--- src/rtl/debug_link_pkg.sv ---
`default_nettype none
// +----------------------------------------------------------------------+
// | Module   : debug_link_pkg                                            |
// | Purpose  : Shared constants and FSM state type for the debug serial  |
// |            link (transmitter and receiver).                          |
// | Contents : DEBUG_FRAME_BITS, DEBUG_MIN_GAP, debug_state_e            |
// | Revision : 1.0  initial release                                      |
// +----------------------------------------------------------------------+
package debug_link_pkg;

   localparam int DEBUG_FRAME_BITS = 40;
   // Receiver needs this many idle cycles after a frame to re-arm.
   localparam int DEBUG_MIN_GAP    = 3;

   typedef enum logic [2:0] {
      IDLE    = 3'd0,
      START   = 3'd1,
      SHIFT   = 3'd2,
      GAP     = 3'd3,
      RECOVER = 3'd4
   } debug_state_e;

endpackage
`default_nettype wire

--- src/rtl/debug_data_transmitter_if.sv ---
`default_nettype none
// +----------------------------------------------------------------------+
// | Module   : debug_data_transmitter_if                                 |
// | Purpose  : Valid/ready word-push bus into the debug transmitter.     |
// | Signals  : tx_data  - 40-bit word to send                            |
// |            tx_valid - tx_data valid (producer)                       |
// |            tx_ready - transmitter can accept (consumer)              |
// | Modports : master (producer side), slave (transmitter side)          |
// | Revision : 1.0  initial release                                      |
// +----------------------------------------------------------------------+
interface debug_data_transmitter_if;
   import debug_link_pkg::*;

   logic [DEBUG_FRAME_BITS-1:0] tx_data;
   logic                        tx_valid;
   logic                        tx_ready;

   modport master (output tx_data, output tx_valid, input tx_ready);
   modport slave  (input tx_data, input tx_valid, output tx_ready);

endinterface
`default_nettype wire

--- src/rtl/debug_word_fifo.sv ---
`default_nettype none
// +----------------------------------------------------------------------+
// | Module   : debug_word_fifo                                           |
// | Purpose  : Single-clock word FIFO, ready/valid push, strobe pop.     |
// | Ports    : debug_clk, reset (sync, active-high)                      |
// |            push_data_i/push_valid_i/push_ready_o - push handshake    |
// |            pop_i - pop strobe, pop_data_o - head word, empty_o       |
// | Revision : 1.0  initial release                                      |
// +----------------------------------------------------------------------+
module debug_word_fifo #(
   parameter int DEPTH = 4,
   parameter int WIDTH = 40
) (
   input  wire logic             debug_clk,
   input  wire logic             reset,
   input  wire logic [WIDTH-1:0] push_data_i,
   input  wire logic             push_valid_i,
   output logic                  push_ready_o,
   input  wire logic             pop_i,
   output logic [WIDTH-1:0]      pop_data_o,
   output logic                  empty_o
);

   localparam int AW = $clog2(DEPTH);
   localparam int CW = AW + 1;

   logic [WIDTH-1:0] mem_q [DEPTH];
   logic [AW-1:0]    wr_ptr_q;
   logic [AW-1:0]    rd_ptr_q;
   logic [CW-1:0]    count_q;
   logic [CW-1:0]    count_d;
   logic             ready_q;
   logic             do_push;
   logic             do_pop;

   // ready_q is the registered "not full", so a full FIFO refuses a push
   // even when a pop happens on the same edge.
   assign do_push = push_valid_i && ready_q;
   assign do_pop  = pop_i && (count_q != '0);

   always_comb begin
      count_d = count_q;
      if (do_push && !do_pop) begin
         count_d = count_q + CW'(1);
      end else if (!do_push && do_pop) begin
         count_d = count_q - CW'(1);
      end
   end

   always_ff @(posedge debug_clk) begin
      if (reset) begin
         wr_ptr_q <= '0;
         rd_ptr_q <= '0;
         count_q  <= '0;
         ready_q  <= 1'b0;
      end else begin
         if (do_push) wr_ptr_q <= wr_ptr_q + AW'(1);
         if (do_pop)  rd_ptr_q <= rd_ptr_q + AW'(1);
         count_q <= count_d;
         ready_q <= (count_d != CW'(DEPTH));
      end
   end

   // Storage needs no reset: the pointers define what is valid.
   always_ff @(posedge debug_clk) begin
      if (do_push) mem_q[wr_ptr_q] <= push_data_i;
   end

   assign pop_data_o   = mem_q[rd_ptr_q];
   assign empty_o      = (count_q == '0);
   assign push_ready_o = ready_q;

endmodule
`default_nettype wire

--- src/rtl/debug_data_transmitter.sv ---
`default_nettype none
// +----------------------------------------------------------------------+
// | Module   : debug_data_transmitter                                    |
// | Purpose  : Serialises queued 40-bit debug words: a one-cycle         |
// |            data_start strobe, then 40 bits MSB-first on sout.        |
// | Ports    : debug_clk, reset (sync, active-high)                      |
// |            tx          - word push bus (slave modport)               |
// |            data_start  - frame start strobe                          |
// |            sout        - serial data                                 |
// |            busy        - FSM not idle or words queued                |
// |            frames_sent - completed frame count (wraps)               |
// | Revision : 1.0  initial release                                      |
// +----------------------------------------------------------------------+
module debug_data_transmitter
   import debug_link_pkg::*;
#(
   parameter int FIFO_DEPTH = 4,
   parameter int GAP_CYCLES = DEBUG_MIN_GAP,
   parameter int CNT_W      = 16
) (
   input  wire logic               debug_clk,
   input  wire logic               reset,
   debug_data_transmitter_if.slave tx,
   output logic                    data_start,
   output logic                    sout,
   output logic                    busy,
   output logic [CNT_W-1:0]        frames_sent
);

   localparam int FB    = DEBUG_FRAME_BITS;
   localparam int GAP_W = $clog2(FB + GAP_CYCLES + 1);

   debug_state_e          state_q;
   debug_state_e          state_d;
   logic [5:0]            bit_cnt_q;
   logic [5:0]            bit_cnt_d;
   // Shared by GAP and RECOVER; sized for the longer RECOVER interval.
   logic [GAP_W-1:0]      gap_cnt_q;
   logic [GAP_W-1:0]      gap_cnt_d;
   logic [FB-1:0]         shreg_q;
   logic [FB-1:0]         shreg_d;
   logic                  data_start_q;
   logic                  sout_q;
   logic                  busy_q;
   logic [CNT_W-1:0]      frames_q;
   logic                  frame_done;

   logic                  fifo_pop;
   logic                  fifo_empty;
   logic [FB-1:0]         fifo_data;

   debug_word_fifo #(
      .DEPTH (FIFO_DEPTH),
      .WIDTH (FB)
   ) u_fifo (
      .debug_clk    (debug_clk),
      .reset        (reset),
      .push_data_i  (tx.tx_data),
      .push_valid_i (tx.tx_valid),
      .push_ready_o (tx.tx_ready),
      .pop_i        (fifo_pop),
      .pop_data_o   (fifo_data),
      .empty_o      (fifo_empty)
   );

   always_comb begin
      state_d    = state_q;
      bit_cnt_d  = bit_cnt_q;
      gap_cnt_d  = gap_cnt_q;
      shreg_d    = shreg_q;
      fifo_pop   = 1'b0;
      frame_done = 1'b0;
      case (state_q)
         IDLE: begin
            if (!fifo_empty) begin
               fifo_pop = 1'b1;
               shreg_d  = fifo_data;
               state_d  = START;
            end
         end
         START: begin
            bit_cnt_d = '0;
            state_d   = SHIFT;
         end
         SHIFT: begin
            shreg_d = {shreg_q[FB-2:0], 1'b0};
            if (bit_cnt_q == 6'(FB - 1)) begin
               frame_done = 1'b1;
               gap_cnt_d  = '0;
               state_d    = GAP;
            end else begin
               bit_cnt_d = bit_cnt_q + 6'd1;
            end
         end
         GAP: begin
            if (gap_cnt_q == GAP_W'(GAP_CYCLES - 1)) begin
               state_d = IDLE;
            end else begin
               gap_cnt_d = gap_cnt_q + GAP_W'(1);
            end
         end
         RECOVER: begin
            // Hold the line low for a full frame plus gap so a receiver
            // caught mid-frame drains zeros and re-arms.
            if (gap_cnt_q == GAP_W'(FB + GAP_CYCLES - 1)) begin
               state_d = IDLE;
            end else begin
               gap_cnt_d = gap_cnt_q + GAP_W'(1);
            end
         end
         default: begin
            gap_cnt_d = '0;
            state_d   = RECOVER;
         end
      endcase
   end

   // Outputs are registered from the current state, so they lag the
   // state by one cycle (strobe appears the cycle after START is entered).
   always_ff @(posedge debug_clk) begin
      if (reset) begin
         state_q      <= RECOVER;
         bit_cnt_q    <= '0;
         gap_cnt_q    <= '0;
         shreg_q      <= '0;
         data_start_q <= 1'b0;
         sout_q       <= 1'b0;
         busy_q       <= 1'b1;
         frames_q     <= '0;
      end else begin
         state_q      <= state_d;
         bit_cnt_q    <= bit_cnt_d;
         gap_cnt_q    <= gap_cnt_d;
         shreg_q      <= shreg_d;
         data_start_q <= (state_q == START);
         sout_q       <= (state_q == SHIFT) && shreg_q[FB-1];
         busy_q       <= (state_q != IDLE) || !fifo_empty;
         if (frame_done) frames_q <= frames_q + CNT_W'(1);
      end
   end

   assign data_start  = data_start_q;
   assign sout        = sout_q;
   assign busy        = busy_q;
   assign frames_sent = frames_q;

endmodule
`default_nettype wire

--- src/flat_wrapper.sv ---
// flat-port wrapper written by rule: the top's interface ports become plain ports
module debug_data_transmitter_flat import debug_link_pkg::*;
#(
   parameter int FIFO_DEPTH = 4,
   parameter int GAP_CYCLES = DEBUG_MIN_GAP,
   parameter int CNT_W      = 16
)
  (debug_clk, reset, data_start, sout, busy, frames_sent, tx_tx_data, tx_tx_valid, tx_tx_ready);
  debug_data_transmitter_if tx_i ();
  input  wire logic debug_clk;
  input  wire logic reset;
  output logic data_start;
  output logic sout;
  output logic busy;
  output logic [CNT_W-1:0] frames_sent;
  input wire logic [$bits(tx_i.tx_data)-1:0] tx_tx_data;
  input wire logic [$bits(tx_i.tx_valid)-1:0] tx_tx_valid;
  output wire logic [$bits(tx_i.tx_ready)-1:0] tx_tx_ready;
  assign tx_i.tx_data = tx_tx_data;
  assign tx_i.tx_valid = tx_tx_valid;
  assign tx_tx_ready = tx_i.tx_ready;
  debug_data_transmitter #(.FIFO_DEPTH(FIFO_DEPTH), .GAP_CYCLES(GAP_CYCLES), .CNT_W(CNT_W)) u_core (.debug_clk(debug_clk), .reset(reset), .tx(tx_i), .data_start(data_start), .sout(sout), .busy(busy), .frames_sent(frames_sent));
endmodule
--- config.mk ---
export PLATFORM = asap7
export DESIGN_NAME = debug_data_transmitter_flat
export DESIGN_NICKNAME = d
export VERILOG_FILES = /design/src/rtl/debug_link_pkg.sv /design/src/rtl/debug_data_transmitter_if.sv /design/src/rtl/debug_word_fifo.sv /design/src/rtl/debug_data_transmitter.sv /design/src/flat_wrapper.sv
export SDC_FILE = /design/constraint.sdc
export NUM_CORES = 1
export LEC_CHECK = 0
export BUFFER_PORTS_ARGS = -buffer_cell BUFx2_ASAP7_75t_R
export CORE_UTILIZATION = 41
export CORNER = BC
export DETAILED_ROUTE_END_ITERATION = 8
export GPL_ROUTABILITY_DRIVEN = 0
export PLACE_DENSITY = 0.66
export SETUP_SLACK_MARGIN = 40.0
export SLEW_MARGIN = 20
export SYNTH_ARGS = -nofsm -noshare
export SYNTH_HDL_FRONTEND = slang
export SYNTH_SLANG_ARGS = --single-unit
--- constraint.sdc ---
# times in ps, capacitances in fF
create_clock -name debug_clk -period 269 [get_ports debug_clk]
set_input_delay 26.9 -clock debug_clk [delete_from_list [all_inputs] [get_ports debug_clk]]
set_output_delay 26.9 -clock debug_clk [all_outputs]
set_load 3 [all_outputs]
Word-level counts from Yosys, hierarchy flattened
Memories as Yosys holds them, arrays and structs flattened. A register that Yosys moved wholly into a read port is not among the register bits. Index checks and enable logic that the tools add are counted. W data, S select, Z words.

Register bits after elaboration: 82. RAM bits: 160. Input bits: 43. Output and inout port bits: 20. Logic and storage cells: 79. Memories: 1.

Memories: u_core.u_fifo.mem_q (words 4, width 40, read ports 1, clocked after memory_dff 1, write ports 1, line debug_word_fifo.sv:27) `logic [WIDTH-1:0] mem_q [DEPTH];`.

Add/subtract/negate cells: 7. Equal/unequal tests: 15. Muxes and demuxes: 23. Bitwise operators: 1. Reduce and logical (&&, ||, !) cells: 20.

Operators with widths (number): $pmux W40 S2 (1); $mux W40 (1); $mux W6 (4); $pmux W6 S4 (1); $mux W3 (6); $add A16 B1 Y16 const B (1); $pmux W3 S5 (1); $add A6 B1 Y6 const B (2); $eq A6 B6 Y1 const B (2); $pmux W6 S2 (1); $ne A2 B2 Y1 const B (4); $reduce_and A4 Y1 (2); $eq A3 B2 Y1 const B (2); $eq A6 B2 Y1 const B (1); $logic_not A3 Y1 (2); $mux W1 (6); $ne A2 B1 Y1 const B (3); $reduce_bool A3 Y1 (2); $logic_and A1 B1 Y1 (5); $add A2 B1 Y2 const B (2); $mux W2 (2); $reduce_and A2 Y1 (2); $reduce_bool A2 Y1 (2); $add A3 B1 Y3 const B (1); other kinds (8) (10).

Logic depth before layout (Yosys ltp)
Gate-level depths: netlist of run 1.

Depth in word-level cells: 8. Gate-level depth with buffers: 8. Gate-level depth less buffers: 5.

By module
A second synthesis of run 1 with hierarchy kept.

Cell total of the unflattened synthesis: 1286. Area total of the unflattened synthesis: 171.023 um^2.

Modules (own cells, without submodules): debug_word_fifo (instances 1, cells an instance 892, area an instance 116.348 um^2, seq. area each 49.572 um^2); debug_data_transmitter (instances 1, cells an instance 394, area an instance 54.675 um^2, seq. area each 21.578 um^2).

Worst setup path after synthesis of run 1
No wires, ideal clock.

Kind: register -> register. From: reg u_core.state_q[0]. To: reg u_core.bit_cnt_q[5]. Setup time: 15.0 ps. Arrival: 200.7 ps. Data required time: 254.0 ps. Setup slack: 53.3 ps. Stages on the path, launching flop included: 8. Path buffers: 2. Clock period less this slack: 215.7 ps. Cell sequence: DFFHQNx1 -> INVx2 -> OR3x1 -> BUFx6f -> BUFx4f -> OR5x1 -> XOR2x2 -> AND2x2.

Cells in the longest elaborated chain, start to end: 3. Elaborated cells between the ends (all ways): 6. Those cells by class: eq/ne (3); mux (1); reduce/logical (2).

RTL lines: from (decl) (line debug_data_transmitter.sv:33) `debug_state_e state_q;`; from (signal assigned) (line debug_data_transmitter.sv:131) `state_q <= state_d;`; $eq A3 B2 Y1 / $eq A3 B1 Y1 (equally long branches) (line debug_data_transmitter.sv:73) `case (state_q)`; $ne A2 B2 Y1 (no source line) / $reduce_bool A2 Y1 (equally long branches); $reduce_and A2 Y1 (no source line); to (signal assigned) (line debug_data_transmitter.sv:132) `bit_cnt_q <= bit_cnt_d;`; to (decl) (line debug_data_transmitter.sv:35) `logic [5:0] bit_cnt_q;`.

Several ways; a longest one is shown, not always the timed one. A chain may end at the register's enable or synchronous reset.

==> impl_metrics.py, run 1 <==
metrics = {
    "hold_path": {
        "hold_class": "in -> reg",
    },
    "setup_path": {
        "max_stage_delay_ps": 53,
        "crit_top_cell": "OA211x2",
        "cp-start-kind": "flip-flop",
        "cp-end-kind": "flip-flop",
        "required_ps": 332,
        "worst-setup-path-type": "reg -> reg",
        "worst_ep_arrival_time_ps": 298,
        "path_cells": "BUFx6f > NAND2x1 > OA211x2 > OAI21x1 > OA211x2 > NOR2x1",
        "crit_family": "compound AO/OA/AOI/OAI gates",
        "crit_slowest_cell": "DFFHQNx3",
        "worst-path-buf-inv": 1,
        "path_max_fanout": 76,
    },
    "detailed_routing": {
        "vias": 10900,
        "drtIter0Drc": 262,
        "wl_per_cell_um": 1.76,
        "ant_nets": 0,
        "drc_errors": 0,
        "wirelength_mm": 2.89,
        "drt-vias-per-instance": 6.65,
        "first_pass_iters": 4,
    },
    "sta": {
        "max_slew_margin_pct": 48.6,
        "setup_tns_ps": 0,
        "grt_setup_unrepaired": "no",
        "period_share_pct": 87.6,
        "whs_ps": 4.55,
        "fin_skew_ps": 5.94,
        "fmax_ghz": 4.24,
        "tightest_slew_ps": 164,
        "finalSetupViolCount": 0,
        "drv_slew": 0,
        "hold_viol_final": 0,
        "period_needed_ps": 236,
        "fin_ws_ps": 33.4,
    },
    "run": {
        "max_cap_viol_count": 0,
    },
    "layout": {
        "drive_gt1_share_pct": 37.2,
        "final_cell_mix": "BUFx2, DFFHQNx1, NOR2x1, AO21x1, OA211x2",
        "diodes": 0,
        "areaGrowthSynthToFinish_pct": 16.4,
        "nFillCells": 1952,
        "final_common_cell": "BUFx2",
        "utilization_pct": 48.3,
        "layout.nets": 1519,
    },
    "clocking": {
        "cts_tree": "done",
        "path_clk_slew_ps": 12,
        "cts_buffers": 29,
        "cts.sinks": 244,
        "cts_buffer_depth": 3,
        "cts_root_buf": "BUFx4",
        "h-tree-depth": 1,
        "clk_latency_ps": 77,
    },
    "placement": {
        "post-place-ws_ps": 32.5,
        "dp_hpwl_mm": 1.67,
        "io_buffers": 62,
    },
    "outcome": {
        "status": "completed",
    },
    "synthesis": {
        "ys_seq_elements": 244,
        "ys_seq_area_share_pct": 43.9,
        "synth_cell_types": 35,
        "async_flop_share_pct": 0,
        "synth_area_um2": 162,
        "yosys_warnings": 1,
        "synth_ff_type": "DFFHQNx1",
        "synth_area_per_cell_um2": 0.129,
        "synth_cells": 1256,
        "synth_nets": 1299,
    },
    "floorplanning": {
        "core-area_um2": 391,
        "ios": 63,
        "die_x_um": 21.9,
        "initial_core_util_pct": 41.5,
        "num_rows": 73,
        "fp.dieH_um": 21.9,
        "die_area_um2": 478,
    },
    "global_route": {
        "gr-total-overflow": 0,
        "grt_pass1_wl_mm": 4.79,
        "track_usage_pct": 7.33,
        "grt_pass1_vias": 10400,
        "grt_max_degree": 85,
    },
    "pwr": {
        "total_leakage_power_nw": 119,
        "powerDensity_mw_per_mm2": 21300,
        "peakVddDrop_v": 0.00623,
        "finalPower_mw": 4.02,
    },
}
[final timing paths]
path,from,end,slack [ps],cells past startpoint
max,flip-flop,u_core.shreg_q[16]$_SDFFE_PP0P_,33,6
min,tx_tx_data[4],u_core.u_fifo.mem_q[3][4]$_DFFE_PP_,5,5
max reg2reg,flip-flop,u_core.shreg_q[16]$_SDFFE_PP0P_,33,6
min reg2reg,u_core.shreg_q[39]$_SDFFE_PP0P_,u_core.sout$_SDFF_PP0_,44,2
[cell type report]
| class | count | area, um^2 | area share [%] |
|---|---|---|---|
| Inverter | 121 | 5.31 | 2.81 |
| Clock inverter | 2 | 0.190 | 0.101 |
| Clock buffer | 50 | 7.54 | 4.00 |
| Multi-Input combinational cell | 800 | 78.1 | 41.4 |
| Timing Repair Buffer | 280 | 21.9 | 11.6 |
| Sequential cell | 244 | 71.2 | 37.8 |
| Tap cell | 146 | 4.26 | 2.26 |
[metrics by stage]
step | std cells | area [um^2]
finish | 1643 | 189
global route | 1643 | 189
CTS | 1631 | 188
detailed placement | 1393 | 166
global placement | 1393 | 166
floorplan | 1256 | 162
[metal layers]
layer  vias to the layer above  share of wire, %  global-route usage [%]  wire, um
M3                         345                49                    15.2      1410
M6                           0                 0                       0         0
M2                        5897                43                    17.2      1230
M5                           0               3.0                    1.85        86
M1                        4605                 -                       -         -
M4                          86               5.7                    1.35       165
M7                           -                 0                       0         0
[synthesized netlist by cell type, types with 2 or more instances]
master | n | share of area [%]
AND2x2 | 19 | 1.0
AND3x1 | 21 | 1.1
AND3x2 | 5 | 0.32
AND4x1 | 3 | 0.19
AO21x1 | 162 | 8.8
AO32x1 | 6 | 0.43
AOI21x1 | 4 | 0.29
BUFx2 | 63 | 2.8
BUFx3 | 20 | 1.1
BUFx4f | 2 | 0.14
BUFx6f | 6 | 0.54
DFFHQNx1 | 244 | 44
INVx1 | 120 | 3.2
NAND2x1 | 89 | 4.8
NOR2x1 | 202 | 11
NOR3x1 | 3 | 0.30
OA211x2 | 124 | 8.9
OA21x2 | 4 | 0.25
OA22x2 | 2 | 0.18
OAI21x1 | 52 | 3.7
OR2x2 | 47 | 2.5
OR3x1 | 18 | 0.97
OR4x1 | 7 | 0.44
OR4x2 | 2 | 0.14
OR5x1 | 9 | 0.65
XNOR2x1 | 5 | 0.54
XNOR2x2 | 8 | 0.79
XOR2x2 | 2 | 0.20
[power breakdown]
group / switching (mW) / total, mW / internal (mW)
combinational: 0.293 / 0.795 / 0.502
sequential: 0.202 / 2.02 / 1.81
clock: 0.508 / 1.21 / 0.704
total: 1.00 / 4.02 / 3.02
[cells by family after synthesis]
| logic type | Yosys count | synth area share [%] |
|---|---|---|
| AO/OA/AOI/OAI | 356 | 22.8 |
| XOR/XNOR | 15 | 1.53 |
| buffers and inverters | 212 | 7.88 |
| flip-flops | 244 | 43.9 |
| AND/OR/NAND/NOR | 429 | 23.9 |
[sequential cells by signal, indices dropped and copies added, names as in the netlist, 2 cells and up, named ones only]
name,cells
u_core.u_fifo.wr_ptr_q,2
u_core.gap_cnt_q,6
u_core.u_fifo.count_q,3
u_core.bit_cnt_q,6
u_core.shreg_q,40
u_core.frames_sent,16
u_core.u_fifo.mem_q,160
u_core.u_fifo.rd_ptr_q,2
u_core.state_q,3
[repair_timing]
action                                  in CTS  in global routing
gates cloned                                 0                  0
resized for setup                            2                  1
endpoints found under the hold margin      166                 18
setup buffers                                0                  4
hold buffers                               186                  8
endpoints found under the setup margin      10                  7
pin swaps                                    0                  2
[worst reg2reg max path, stage by stage (launching register included)]
cell      delay [ps]
DFFHQNx3          53
BUFx6f            26
NAND2x1           74
OA211x2           24
OAI21x1            7
OA211x2           31
NOR2x1             7
Power figures use the tool's default switching activity.
==> inputs of run 2 (changes only) <==
--- a/config.mk
+++ b/config.mk
@@ -11,6 +11,7 @@
 export DETAILED_ROUTE_END_ITERATION = 8
 export GPL_ROUTABILITY_DRIVEN = 0
 export PLACE_DENSITY = 0.66
+export RECOVER_POWER = 25
 export SETUP_SLACK_MARGIN = 40.0
 export SLEW_MARGIN = 20
 export SYNTH_ARGS = -nofsm -noshare
==> impl_metrics.py, run 2 (synthesis results as in run 1) <==
metrics = {
    "outcome": {
        "status": "completed",
    },
    "sta": {
        "fin_skew_ps": 5.94,
        "drv_slew": 0,
        "period_share_pct": 90.7,
        "period_needed_ps": 244,
        "hold_viol_final": 0,
        "fmax_ghz": 4.10,
        "finalSetupViolCount": 0,
        "fin_ws_ps": 25.0,
        "setup_tns_ps": 0,
        "max_slew_margin_pct": 45.7,
        "grt_setup_unrepaired": "no",
        "tightest_slew_ps": 174,
    },
    "clocking": {
        "clk_latency_ps": 77,
        "path_clk_slew_ps": 13,
        "h-tree-depth": 1,
        "cts_buffers": 29,
        "cts_tree": "done",
        "cts.sinks": 244,
        "cts_root_buf": "BUFx4",
        "cts_buffer_depth": 3,
    },
    "detailed_routing": {
        "m2_length_mm": 1.24,
        "drtIter0Drc": 279,
        "wirelength_mm": 2.89,
        "ant_nets": 0,
        "first_pass_iters": 4,
        "dr_wl_m3_mm": 1.41,
        "vias": 10900,
        "drc_errors": 0,
        "drt-vias-per-instance": 6.65,
        "wl_per_cell_um": 1.76,
        "route.m4.wl_um": 166,
    },
    "setup_path": {
        "cp-end-kind": "flip-flop",
        "cp-start-kind": "flip-flop",
        "path_max_fanout": 62,
        "worst-setup-path-type": "reg -> reg",
        "required_ps": 340,
        "worst_ep_arrival_time_ps": 315,
    },
    "global_route": {
        "grt_max_degree": 85,
        "track_usage_pct": 7.33,
        "gr-total-overflow": 0,
        "grt_pass1_vias": 10400,
        "grt_pass1_wl_mm": 4.79,
    },
    "layout": {
        "final_common_cell": "BUFx2",
        "areaGrowthSynthToFinish_pct": 16.3,
        "largest_register_ffs": 160,
        "final_cells": 1643,
        "final_cell_mix": "BUFx2, DFFHQNx1, NOR2x1, AO21x1, OA211x2",
        "drive_gt1_share_pct": 37.0,
        "layout.nets": 1519,
        "nFillCells": 1958,
        "utilization_pct": 48.2,
        "diodes": 0,
        "largest_register": "u_core.u_fifo.mem_q",
    },
    "run": {
        "max_cap_viol_count": 0,
    },
    "floorplanning": {
        "fp.dieH_um": 21.9,
        "initial_core_util_pct": 41.5,
        "die_x_um": 21.9,
        "num_rows": 73,
        "core-area_um2": 391,
        "die_area_um2": 478,
        "ios": 63,
    },
    "pwr": {
        "powerDensity_mw_per_mm2": 21400,
        "total_leakage_power_nw": 118,
        "peakVddDrop_v": 0.00624,
    },
    "placement": {
        "io_buffers": 62,
        "dp_cells": 1393,
        "post-place-ws_ps": 32.5,
        "dp_hpwl_mm": 1.67,
    },
    "hold_path": {
        "hold_class": "in -> reg",
    },
}
## run 2: through the flow
step	power (mW)	hold WS (ps)	area (um^2)
6_report	4.02	4.59	188
5_1_grt	4.15	0.378	188
4_1_cts	4.04	0.126	188
3_5_place_dp	2.73	46.1	166
3_3_place_gp	2.73	45.9	166
2_1_floorplan	2.67	30.5	162
## run 2: metal layers
| layer | share of wire (%) | vias to the layer above | GRT usage (%) |
|---|---|---|---|
| M7 | 0 | - | 0 |
| M6 | 0 | 0 | 0 |
| M5 | 2.9 | 0 | 1.85 |
| M4 | 5.7 | 86 | 1.35 |
| M3 | 49 | 338 | 15.2 |
| M2 | 43 | 5903 | 17.2 |
| M1 | - | 4605 | - |
## run 2: layout make-up
type                       instances  area, um^2  area share (%)
tap                              146        4.26            2.26
clock inverter                     2       0.190           0.101
sequential                       244        71.2            37.8
multi-input combinational        800        78.1            41.5
clock buffer                      50        7.54            4.00
timing repair buffer             280        21.8            11.6
inverter                         121        5.29            2.81
## run 2: worst max-delay path: stages (launching register included)
cell	delay [ps]
DFFHQNx1	34
INVx1	19
AND2x2	27
AND3x2	23
BUFx3	57
NOR2x1	19
AO21x1	19
BUFx2	14
## run 2: path summary, 6_finish.rpt
kind	start	endpoint	depth (start not counted)	slack, ps
worst max-delay path	u_core.u_fifo.push_ready_o$_SDFF_PP0_	u_core.u_fifo.mem_q[2][15]$_DFFE_PP_	7	25
worst min register to register	u_core.shreg_q[39]$_SDFFE_PP0P_	u_core.sout$_SDFF_PP0_	2	44
worst max register to register	u_core.u_fifo.push_ready_o$_SDFF_PP0_	u_core.u_fifo.mem_q[2][15]$_DFFE_PP_	7	25
worst min-delay path	tx_tx_data[4]	u_core.u_fifo.mem_q[3][4]$_DFFE_PP_	5	5
## run 2: power by group
part	switching, mW	internal (mW)	leakage [nW]	total, mW
combinational	0.292	0.502	74.6	0.794
sequential	0.202	1.81	37.4	2.02
clock	0.509	0.704	6.52	1.21
total	1.00	3.02	118	4.02
## run 2: what timing repair did
action                                  in CTS  in global routing
gates resized for setup                      2                  1
setup buffers                                0                  4
endpoints found under the hold margin      166                 18
endpoints found under the setup margin      10                  7
hold buffers                               186                  8
pin swaps                                    0                  2
==> inputs of run 3 (changes only) <==
--- a/config.mk
+++ b/config.mk
@@ -16,4 +16,6 @@
 export SLEW_MARGIN = 20
 export SYNTH_ARGS = -nofsm -noshare
 export SYNTH_HDL_FRONTEND = slang
+export SYNTH_HIERARCHICAL = 1
+export SYNTH_MINIMUM_KEEP_SIZE = 0
 export SYNTH_SLANG_ARGS = --single-unit
==> impl_metrics.py, run 3 <==
metrics = {
    "outcome": {
        "status": "completed",
    },
    "sta": {
        "tightest_slew_ps": 104,
        "period_needed_ps": 245,
        "fmax_ghz": 4.08,
        "setup_tns_ps": 0,
        "period_share_pct": 91.1,
        "drv_slew": 0,
        "finalSetupViolCount": 0,
        "hold_viol_final": 0,
        "fin_skew_ps": 5.16,
        "grt_setup_unrepaired": "no",
        "max_slew_margin_pct": 67.5,
    },
    "layout": {
        "layout.nets": 1525,
        "areaGrowthSynthToFinish_pct": 12.6,
        "final_cells": 1650,
        "final_cell_mix": "BUFx2, DFFHQNx1, NOR2x1, AO21x2, INVx1",
        "nFillCells": 2146,
        "largest_register_ffs": 160,
        "drive_gt1_share_pct": 40.9,
        "final_common_cell": "BUFx2",
        "largest_register": "u_core/u_fifo/mem_q",
        "diodes": 0,
        "fin_area_um2": 193,
    },
    "clocking": {
        "h-tree-depth": 1,
        "clk_latency_ps": 75,
        "cts_buffers": 29,
        "cts_tree": "done",
        "path_clk_slew_ps": 12,
        "cts.sinks": 244,
        "cts_root_buf": "BUFx4",
        "cts_buffer_depth": 3,
    },
    "synthesis": {
        "synth_most_common_cell": "DFFHQNx1",
        "synth_area_um2": 171,
        "yosys_warnings": 34,
        "synth.largest_area_cell": "DFFHQNx1",
        "synth_ff_type": "DFFHQNx1",
        "ys_seq_area_share_pct": 41.6,
        "ys_seq_elements": 244,
        "synth_top_cells_by_area": "DFFHQNx1, NOR2x1, AO21x2, OA211x2, NAND2x1",
        "async_flop_share_pct": 0,
        "synth_cells": 1286,
        "synth_cell_types": 41,
        "synth_nets": 1329,
        "synth_common_cells": "DFFHQNx1, NOR2x1, AO21x2",
        "synth_area_per_cell_um2": 0.133,
        "synth_top_area_share_pct": 41.6,
    },
    "pwr": {
        "power.net_switching_mw": 1.51,
        "powerDensity_mw_per_mm2": 27500,
        "peakVddDrop_v": 0.00623,
        "p_int_mw": 3.79,
        "power.share.clock_pct": 20.8,
        "p_comb_share_pct": 31.1,
        "total_leakage_power_nw": 117,
        "swShare_pct": 28.5,
        "seq_power_share_pct": 48.1,
    },
    "detailed_routing": {
        "drc_errors": 0,
        "vias": 11100,
        "wirelength_mm": 2.99,
        "drt-vias-per-instance": 6.72,
        "wl_per_cell_um": 1.81,
        "first_pass_iters": 4,
        "ant_nets": 0,
        "drtIter0Drc": 272,
    },
    "setup_path": {
        "worst-path-buf-inv": 3,
        "path_cells": "INVx8 > AND4x1 > BUFx2 > NOR2x1 > AO21x2 > BUFx2",
        "r2r_start": "u_core/u_fifo/push_ready_o$_SDFF_PP0_",
        "required_ps": 340,
        "path_max_fanout": 27,
        "cp-startpoint": "u_core/u_fifo/push_ready_o$_SDFF_PP0_",
        "crit_top_cell": "BUFx2",
        "cp-start-kind": "flip-flop",
        "crit_slowest_cell": "DFFHQNx1",
        "path_depth": 6,
        "cp-end-kind": "flip-flop",
        "ff2ff_setup_slack_ps": 24,
        "worst-setup-path-type": "reg -> reg",
        "reg2regPathDepth": 6,
        "crit_family": "buffers and inverters",
        "max_stage_delay_ps": 64,
        "worst_ep_arrival_time_ps": 316,
    },
    "placement": {
        "dp_cells": 1429,
        "dp_hpwl_mm": 1.80,
        "io_buffers": 62,
        "post_dp_cell_area_um2": 173,
    },
    "hold_path": {
        "holdPathStages": 5,
        "hp-start": "tx_tx_data[15]",
        "hold_class": "in -> reg",
    },
    "global_route": {
        "track_usage_pct": 7.11,
        "gr-total-overflow": 0,
        "grt_max_degree": 81,
        "grt_pass1_vias": 10600,
        "grt_pass1_wl_mm": 4.90,
    },
    "floorplanning": {
        "die_x_um": 22.4,
        "num_rows": 75,
        "ios": 63,
        "fp.dieH_um": 22.4,
        "core-area_um2": 412,
        "die_area_um2": 503,
        "initial_core_util_pct": 41.5,
    },
    "run": {
        "max_cap_viol_count": 0,
    },
}
## run 3: changes by cell type after synthesis, moves of 11 or more
cell      delta
OA211x2     -35
BUFx12f     +17
OR2x2       -37
AO21x2     +159
OAI21x1     -44
BUFx2       -11
AOI211x1    +42
AO21x1      -73
## run 3: routing by layer
metal,vias up,GRT usage (%),routed length (um)
M5,0,1.53,79
M2,5988,17.2,1330
M3,341,14.4,1420
M1,4702,-,-
M6,0,0,0
M7,-,0,0
M4,64,1.41,155
## run 3: area by class of cell
class / count / area, um^2 / share of cell area (%)
tap: 150 / 4.37 / 2.27
clock inverter: 1 / 0.0729 / 0.0379
multi-input combinational: 820 / 83.2 / 43.2
clock buffer: 48 / 6.78 / 3.52
inverter: 125 / 5.57 / 2.89
sequential: 244 / 71.2 / 37.0
timing repair buffer: 262 / 21.3 / 11.1
## run 3: logic make-up after synthesis
family	synth area share, %
xor+xnor	0.750
compound gates	26.9
simple gates	21.0
flops	41.6
buf+inv	9.74
## run 3: power by group through the flow
stage	registers (mW)	clock network, mW	logic (mW)
floorplan	2.55	0	1.44
global placement	2.59	0	1.49
detailed placement	2.59	0	1.50
CTS	2.55	1.12	1.64
global route	2.57	1.16	1.73
finish	2.55	1.10	1.65
## run 3: path summary, 6_finish.rpt
path                                           to
max           u_core/u_fifo/mem_q[0][5]$_DFFE_PP_
min          u_core/u_fifo/mem_q[0][15]$_DFFE_PP_
max reg2reg   u_core/u_fifo/mem_q[0][5]$_DFFE_PP_
min reg2reg    u_core/frames_sent[5]$_SDFFE_PP0P_
## run 3: repair_timing
action | in CTS | in global routing
hold buffers | 166 | 1
hold endpoints to repair | 175 | 2
setup buffers | 0 | 4
gates resized for setup | 3 | 8
pin swaps | 0 | 1
cloned | 0 | 1
endpoints found under the setup margin | 42 | 45
## run 3: worst register-to-register path, stage delays in order (launching register included)
cell and delay, ps:
DFFHQNx1 64, INVx8 16, AND4x1 45, BUFx2 54, NOR2x1 28, AO21x2 20
BUFx2 14
## run 3: per-stage QoR
step | hold slack [ps] | worst slack, ps | total power [mW] | util, %
2_1_floorplan | 23.3 | 51.5 | 3.98 | -
3_3_place_gp | 39.1 | 36.7 | 4.08 | 41.9
3_5_place_dp | 39.2 | 34.2 | 4.09 | 41.9
4_1_cts | 1.44 | 40.8 | 5.31 | 46.5
5_1_grt | 0.245 | 20.5 | 5.46 | 46.7
6_report | 5.72 | 23.8 | 5.30 | 46.7
